==> config.mk <==
export PLATFORM = ihp-sg13g2
export DESIGN_NAME = fwd_result_pipe
export DESIGN_NICKNAME = d
export VERILOG_FILES = /design/src/rtl/fwd_result_pipe.sv
export SDC_FILE = /design/constraint.sdc
export NUM_CORES = 1
export LEC_CHECK = 0
export BUFFER_PORTS_ARGS = -buffer_cell sg13g2_buf_4
export CELL_PAD_IN_SITES_DETAIL_PLACEMENT = 2
export CELL_PAD_IN_SITES_GLOBAL_PLACEMENT = 2
export CORE_ASPECT_RATIO = 1.1
export CORE_MARGIN = 24
export CORE_UTILIZATION = 37
export DETAILED_ROUTE_END_ITERATION = 12
export GPL_TIMING_DRIVEN = 0
export HOLD_SLACK_MARGIN = 0.05
export PLACE_DENSITY_LB_ADDON = 0.1
export SLEW_MARGIN = 20
export SYNTH_ARGS = -nofsm -noshare
export SYNTH_HDL_FRONTEND = slang
export SYNTH_SLANG_ARGS = --single-unit
==> constraint.sdc <==
create_clock -name clk -period 3 [get_ports clk]
set_input_delay 0.6 -clock clk [delete_from_list [all_inputs] [get_ports clk]]
set_output_delay 0.6 -clock clk [all_outputs]
set_load 0.02 [all_outputs]
==> src/rtl/fwd_result_pipe.sv <==
// Result-carrying pipeline tail: a DEPTH-stage chain of result entries with
// youngest-first operand forwarding, load-use stall request and write-back port.
module fwd_result_pipe #(
    parameter int XLEN       = 32,
    parameter int REGW       = 5,
    parameter int DEPTH      = 3,
    parameter int LOAD_STAGE = 1,
    parameter int NSRC       = 2
) (
    input  logic                 clk,
    input  logic                 reset,
    input  logic                 hold,
    input  logic                 flush,
    input  logic                 in_valid,
    input  logic [REGW-1:0]      in_rd,
    input  logic                 in_regwrite,
    input  logic                 in_is_load,
    input  logic [XLEN-1:0]      in_data,
    input  logic [XLEN-1:0]      ld_data,
    input  logic [NSRC*REGW-1:0] src_idx,
    output logic [NSRC-1:0]      fwd_hit,
    output logic [NSRC*XLEN-1:0] fwd_data,
    output logic                 stall_req,
    output logic                 wb_we,
    output logic [REGW-1:0]      wb_rd,
    output logic [XLEN-1:0]      wb_data
);

    logic [DEPTH-1:0]           vld_q;
    logic [DEPTH-1:0]           we_q;
    logic [DEPTH-1:0]           rdy_q;
    logic [DEPTH-1:0][REGW-1:0] rd_q;
    logic [DEPTH-1:0][XLEN-1:0] data_q;
    // The load flag is only needed until the entry reaches the capture stage.
    logic [LOAD_STAGE-1:0]      ld_q;
    logic [NSRC-1:0]            stall_v;

    always_ff @(posedge clk) begin
        if (reset) begin
            vld_q  <= '0;
            we_q   <= '0;
            rdy_q  <= '1;
            rd_q   <= '0;
            data_q <= '0;
            ld_q   <= '0;
        end else if (hold) begin
            if (flush) begin
                vld_q[0] <= 1'b0;
            end
        end else begin
            vld_q[0]  <= in_valid & ~flush;
            rd_q[0]   <= in_rd;
            we_q[0]   <= in_regwrite;
            rdy_q[0]  <= ~in_is_load;
            data_q[0] <= in_is_load ? '0 : in_data;
            ld_q[0]   <= in_is_load;
            for (int k = 1; k < LOAD_STAGE; k++) begin
                ld_q[k] <= ld_q[k-1];
            end
            for (int k = 1; k < DEPTH; k++) begin
                vld_q[k] <= vld_q[k-1];
                rd_q[k]  <= rd_q[k-1];
                we_q[k]  <= we_q[k-1];
                if (k == LOAD_STAGE && vld_q[k-1] && ld_q[LOAD_STAGE-1]) begin
                    data_q[k] <= ld_data;
                    rdy_q[k]  <= 1'b1;
                end else begin
                    data_q[k] <= data_q[k-1];
                    rdy_q[k]  <= rdy_q[k-1];
                end
            end
        end
    end

    for (genvar i = 0; i < NSRC; i++) begin : g_src
        logic [REGW-1:0] src;
        logic            hit;
        logic            rdy;
        logic [XLEN-1:0] dat;

        assign src = src_idx[i*REGW +: REGW];

        // Scan oldest to youngest so the youngest match is the last one written.
        always_comb begin
            hit = 1'b0;
            rdy = 1'b1;
            dat = '0;
            for (int k = DEPTH - 1; k >= 0; k--) begin
                if (vld_q[k] && we_q[k] && (rd_q[k] == src) && (src != '0)) begin
                    hit = 1'b1;
                    rdy = rdy_q[k];
                    dat = data_q[k];
                end
            end
        end

        assign fwd_hit[i]               = hit;
        assign fwd_data[i*XLEN +: XLEN] = dat;
        assign stall_v[i]               = hit & ~rdy;
    end

    assign stall_req = |stall_v;
    assign wb_we     = vld_q[DEPTH-1] & we_q[DEPTH-1] & (rd_q[DEPTH-1] != '0);
    assign wb_rd     = rd_q[DEPTH-1];
    assign wb_data   = data_q[DEPTH-1];

endmodule

==> summary.md <==
| Metric | Value |
|---|---|
| Reg-to-reg startpoint | `vld_q[0]$_SDFFE_PP0P_` |
| FF-to-FF setup slack | `1.58 ns` |
| Min Tclk post-route | `just under 3 ns` |
| Top Ports | `~190` |
| Placed cells | `about 1300` |
| Initial Util | `~38%` |
| Post-route cell area | `roughly 19000 um^2` |
| Setup Skew | `about 0.0093 ns` |
| Global-route wire length before repair | `73.56 mm` |
| Mapped Cells | `between 800 and 900` |
| Violated checks | `fanout limit` |
| Layout Nets | `~1400` |
| Diode count | `0` |
| Core area | `between 30000 and 40000 um^2` |
| FF-to-FF End | `data_q[62]$_SDFFE_PP0N_` |
| Post-synthesis sequential area ratio | `46.14%` |
| H-Tree Depth | `5` |
| Vias in the first global route | `a little under 9000` |
| Worst VDD drop | `0.006420 V` |
| Avg Inst Size Synth | `approximately 14 um^2` |
| GPL Wtd Cong | `between 0.5 and 0.6` |
| Worst Setup SP | `src_idx[6]` |
| Max-fanout violation count | `1` |
| Crit share post-route | `between 90 and 100%` |
| Share of layout cells above drive strength 1 | `approximately a fifth` |
| Slowest stage delay, CP | `around 0.24 ns` |
| CP required | `2.40 ns` |
| I/O Buffers | `~190` |
| Syn Std Cell Area | `12850 um^2` |
| Clk sinks | `121` |
| DRT Pass-1 Iters | `5` |
| Headroom to the max-slew limit | `approximately 84%` |
| Setup ws final | `0.09671 ns` |
| Vias | `roughly 8100` |
| Grt ovf | `0` |
| Library cells used by synthesis | `28` |
| Crit-path cells | `buf_4 -> xor2_1 -> nor4_2 -> nand4_1 -> buf_2 -> buf_2 -> buf_1 -> buf_1 -> buf_2 -> a21oi_1 -> buf_4` |
| Critical Path Most Common Cell | `buf_2` |
| Global routing's busiest layer | `Metal2` |
| Metal3 usage | `18.49%` |
| DR DRC count | `0` |
| Clk buf depth | `3` |
| Top FF cell, synth | `dfrbpq_1` |
| Final Max Tran Viols | `0` |
| Outcome | `finished with violations` |
| Count of final setup violators | `0` |
| Maximum fanout along the worst path | `8` |
| Num CTS Buffers | `49` |
| GR Util Metal4 | `less than 1%` |
| CTS tree | `done` |
| Clk slew on worst S/H paths | `roughly 0.020 ns` |
| Critical Path End | `fwd_data[35]` |
| Static leakage | `between 1 and 1.5 uW` |
| Metal2 Use GR | `a little under a third` |
| Routed len/inst | `38.02 um` |
| Tapcells | `0` |
| Final hold violation count | `0` |
| Placed Area | `approximately 17000 um^2` |
| Pre-CTS setup slack | `-0.02322 ns` |
| Post-layout util | `between 50% and 60%` |
| Die H | `243.5 um` |
| Die Wd | `approximately 230 um` |
| Via density per instance | `between 6 and 7` |
| Die area | `54940 um^2` |
| Layout Cells excl Fill | `between 1000 and 1500` |
| Iteration-0 DRC Markers | `435` |
| Worst hold path class | `reg2reg` |
| Row count | `just over 50` |
| Crit. End Element | `output pin` |
| Yosys warning count | `1` |
| Flip-flop and latch count after synthesis | `about 120` |
| Slew @ Worst Pin | `roughly 0.4 ns` |
| Power density over cell area | `approximately 260 nW/um^2` |
| Final WL | `50.80 mm` |
| Startpoint types | `input port` |
| F_max | `between 0.3 and 0.4 GHz` |
| Hold-fix buffer count after cts | `0` |
| Worst setup path category | `in2out` |
| Worst R2R Path Depth | `8` |
| GRT Util Overall | `approximately an eighth` |
| WP data arrival | `around 2.3 ns` |
| Post-DP HPWL | `38.33 mm` |
| Root Driver | `buf_8` |
| Largest net degree at the start of global routing | `17` |
| Total Neg Setup Slack | `0 ns` |
| Worst skew pair latency | `approximately 0.38 ns` |
| Max_cap viols | `0` |
| Antenna violations before repair | `0` |
| Area Overhead vs Synth | `44.89%` |
| Remaining antenna violation count | `0` |
| Slowest cell on crit path | `nand4_1` |
## per-stage QoR
step	hold WS, ns	power (uW)
global route	0.3384	4914
detailed placement	0.3122	2531
global placement	0.3018	2506
floorplan	0.2885	2381
CTS	0.3197	4790
finish	0.3227	4795
## routing by layer
metal / wire, um / vias to the layer above
Metal1: - / 3897
Metal2: 26840 / 3929
Metal3: 21930 / 235
Metal4: 2015 / 2
Metal5: 17 / -
## cells in the final DEF, fill, tap and decap left out
cell	instances
and2_1	2
nand4_1	5
and4_1	2
nor2_2	2
nor4_2	3
a21oi_1	184
nand3_1	2
dfrbpq_1	121
nor4_1	6
buf_1	167
inv_1	10
tiehi	121
xor2_1	18
or2_1	2
nor2_1	130
nor3_1	2
nand2b_2	1
buf_16	16
nand2b_1	55
nand2_2	1
a21o_1	1
nor2b_1	2
nand2_1	122
a22oi_1	97
o21ai_1	2
buf_8	45
nand3b_1	1
buf_2	16
buf_4	188
xnor2_1	12
## timing repair
action	CTS	global route
setup buffers	2	4
endpoints found under the setup margin	15	31
gates resized for setup	3	6
hold endpoints to repair	0	0
pin swaps	2	4
## kinds of logic (layout without fill, tap and decap cells)
family | count (synthesis) | in the layout | share of synthesized area, %
AOI/OAI and AO/OA | 284 | 284 | 21.43
buffers and inverters | 120 | 442 | 8.107
xor gates and xnor gates | 30 | 30 | 3.390
other | 1 | 121 | 0.05650
and+or+nand+nor | 338 | 338 | 20.88
DFF | 121 | 121 | 46.14
## worst max-delay path: cells and delay by family
family	cells	cell delay [ns]
buf+inv	7	1.01
compound gates	1	0.15
xor+xnor	1	0.12
simple gates	2	0.42
## worst min-delay path by stage
stage	start	to	depth (start not counted)	slack [ns]
2_1_floorplan	vld_q[2]$_SDFFE_PP0N_	vld_q[2]$_SDFFE_PP0N_	2	0.29
3_3_place_gp	vld_q[2]$_SDFFE_PP0N_	vld_q[2]$_SDFFE_PP0N_	2	0.30
3_5_place_dp	vld_q[2]$_SDFFE_PP0N_	vld_q[2]$_SDFFE_PP0N_	2	0.31
4_1_cts	vld_q[2]$_SDFFE_PP0N_	vld_q[2]$_SDFFE_PP0N_	2	0.32
5_1_grt	flush	vld_q[0]$_SDFFE_PP0P_	2	0.34
6_report	vld_q[2]$_SDFFE_PP0N_	vld_q[2]$_SDFFE_PP0N_	2	0.32
## sequential cells by signal, indices dropped and copies added, names as in the netlist
| signal | count |
|---|---|
| vld_q | 3 |
| rd_q | 10 |
| wb_data | 32 |
| rdy_q | 3 |
| wb_rd | 5 |
| ld_q | 1 |
| we_q | 3 |
| data_q | 64 |
## cells in the mapped netlist, types with 3 or more instances
cell type | count | area share [%]
a21oi_1 | 184 | 13
a22oi_1 | 97 | 8.2
buf_1 | 100 | 5.6
buf_2 | 7 | 0.49
buf_8 | 10 | 1.8
dfrbpq_1 | 121 | 46
inv_1 | 3 | 0.13
nand2_1 | 122 | 6.9
nand2b_1 | 55 | 3.9
nand4_1 | 5 | 0.42
nor2_1 | 130 | 7.3
nor4_1 | 7 | 0.59
xnor2_1 | 12 | 1.4
xor2_1 | 18 | 2.0
## power by group
| part | internal, uW | switching [uW] | total [uW] |
|---|---|---|---|
| combinational | 115 | 152 | 267 |
| clock | 1590 | 680 | 2270 |
| sequential | 2230 | 29.7 | 2260 |
| total | 3930 | 862 | 4800 |
## area by class of cell
| type | count | area, um^2 |
|---|---|---|
| inverter | 3 | 16.33 |
| clock buffer | 49 | 1504 |
| sequential | 121 | 5928 |
| timing repair buffer | 266 | 3342 |
| buffer | 117 | 1027 |
| multi-input combinational | 652 | 5884 |
| fill | 2183 | 15620 |
| clock inverter | 7 | 38.10 |
| tie | 121 | 878.2 |
Power figures use the tool's default switching activity.
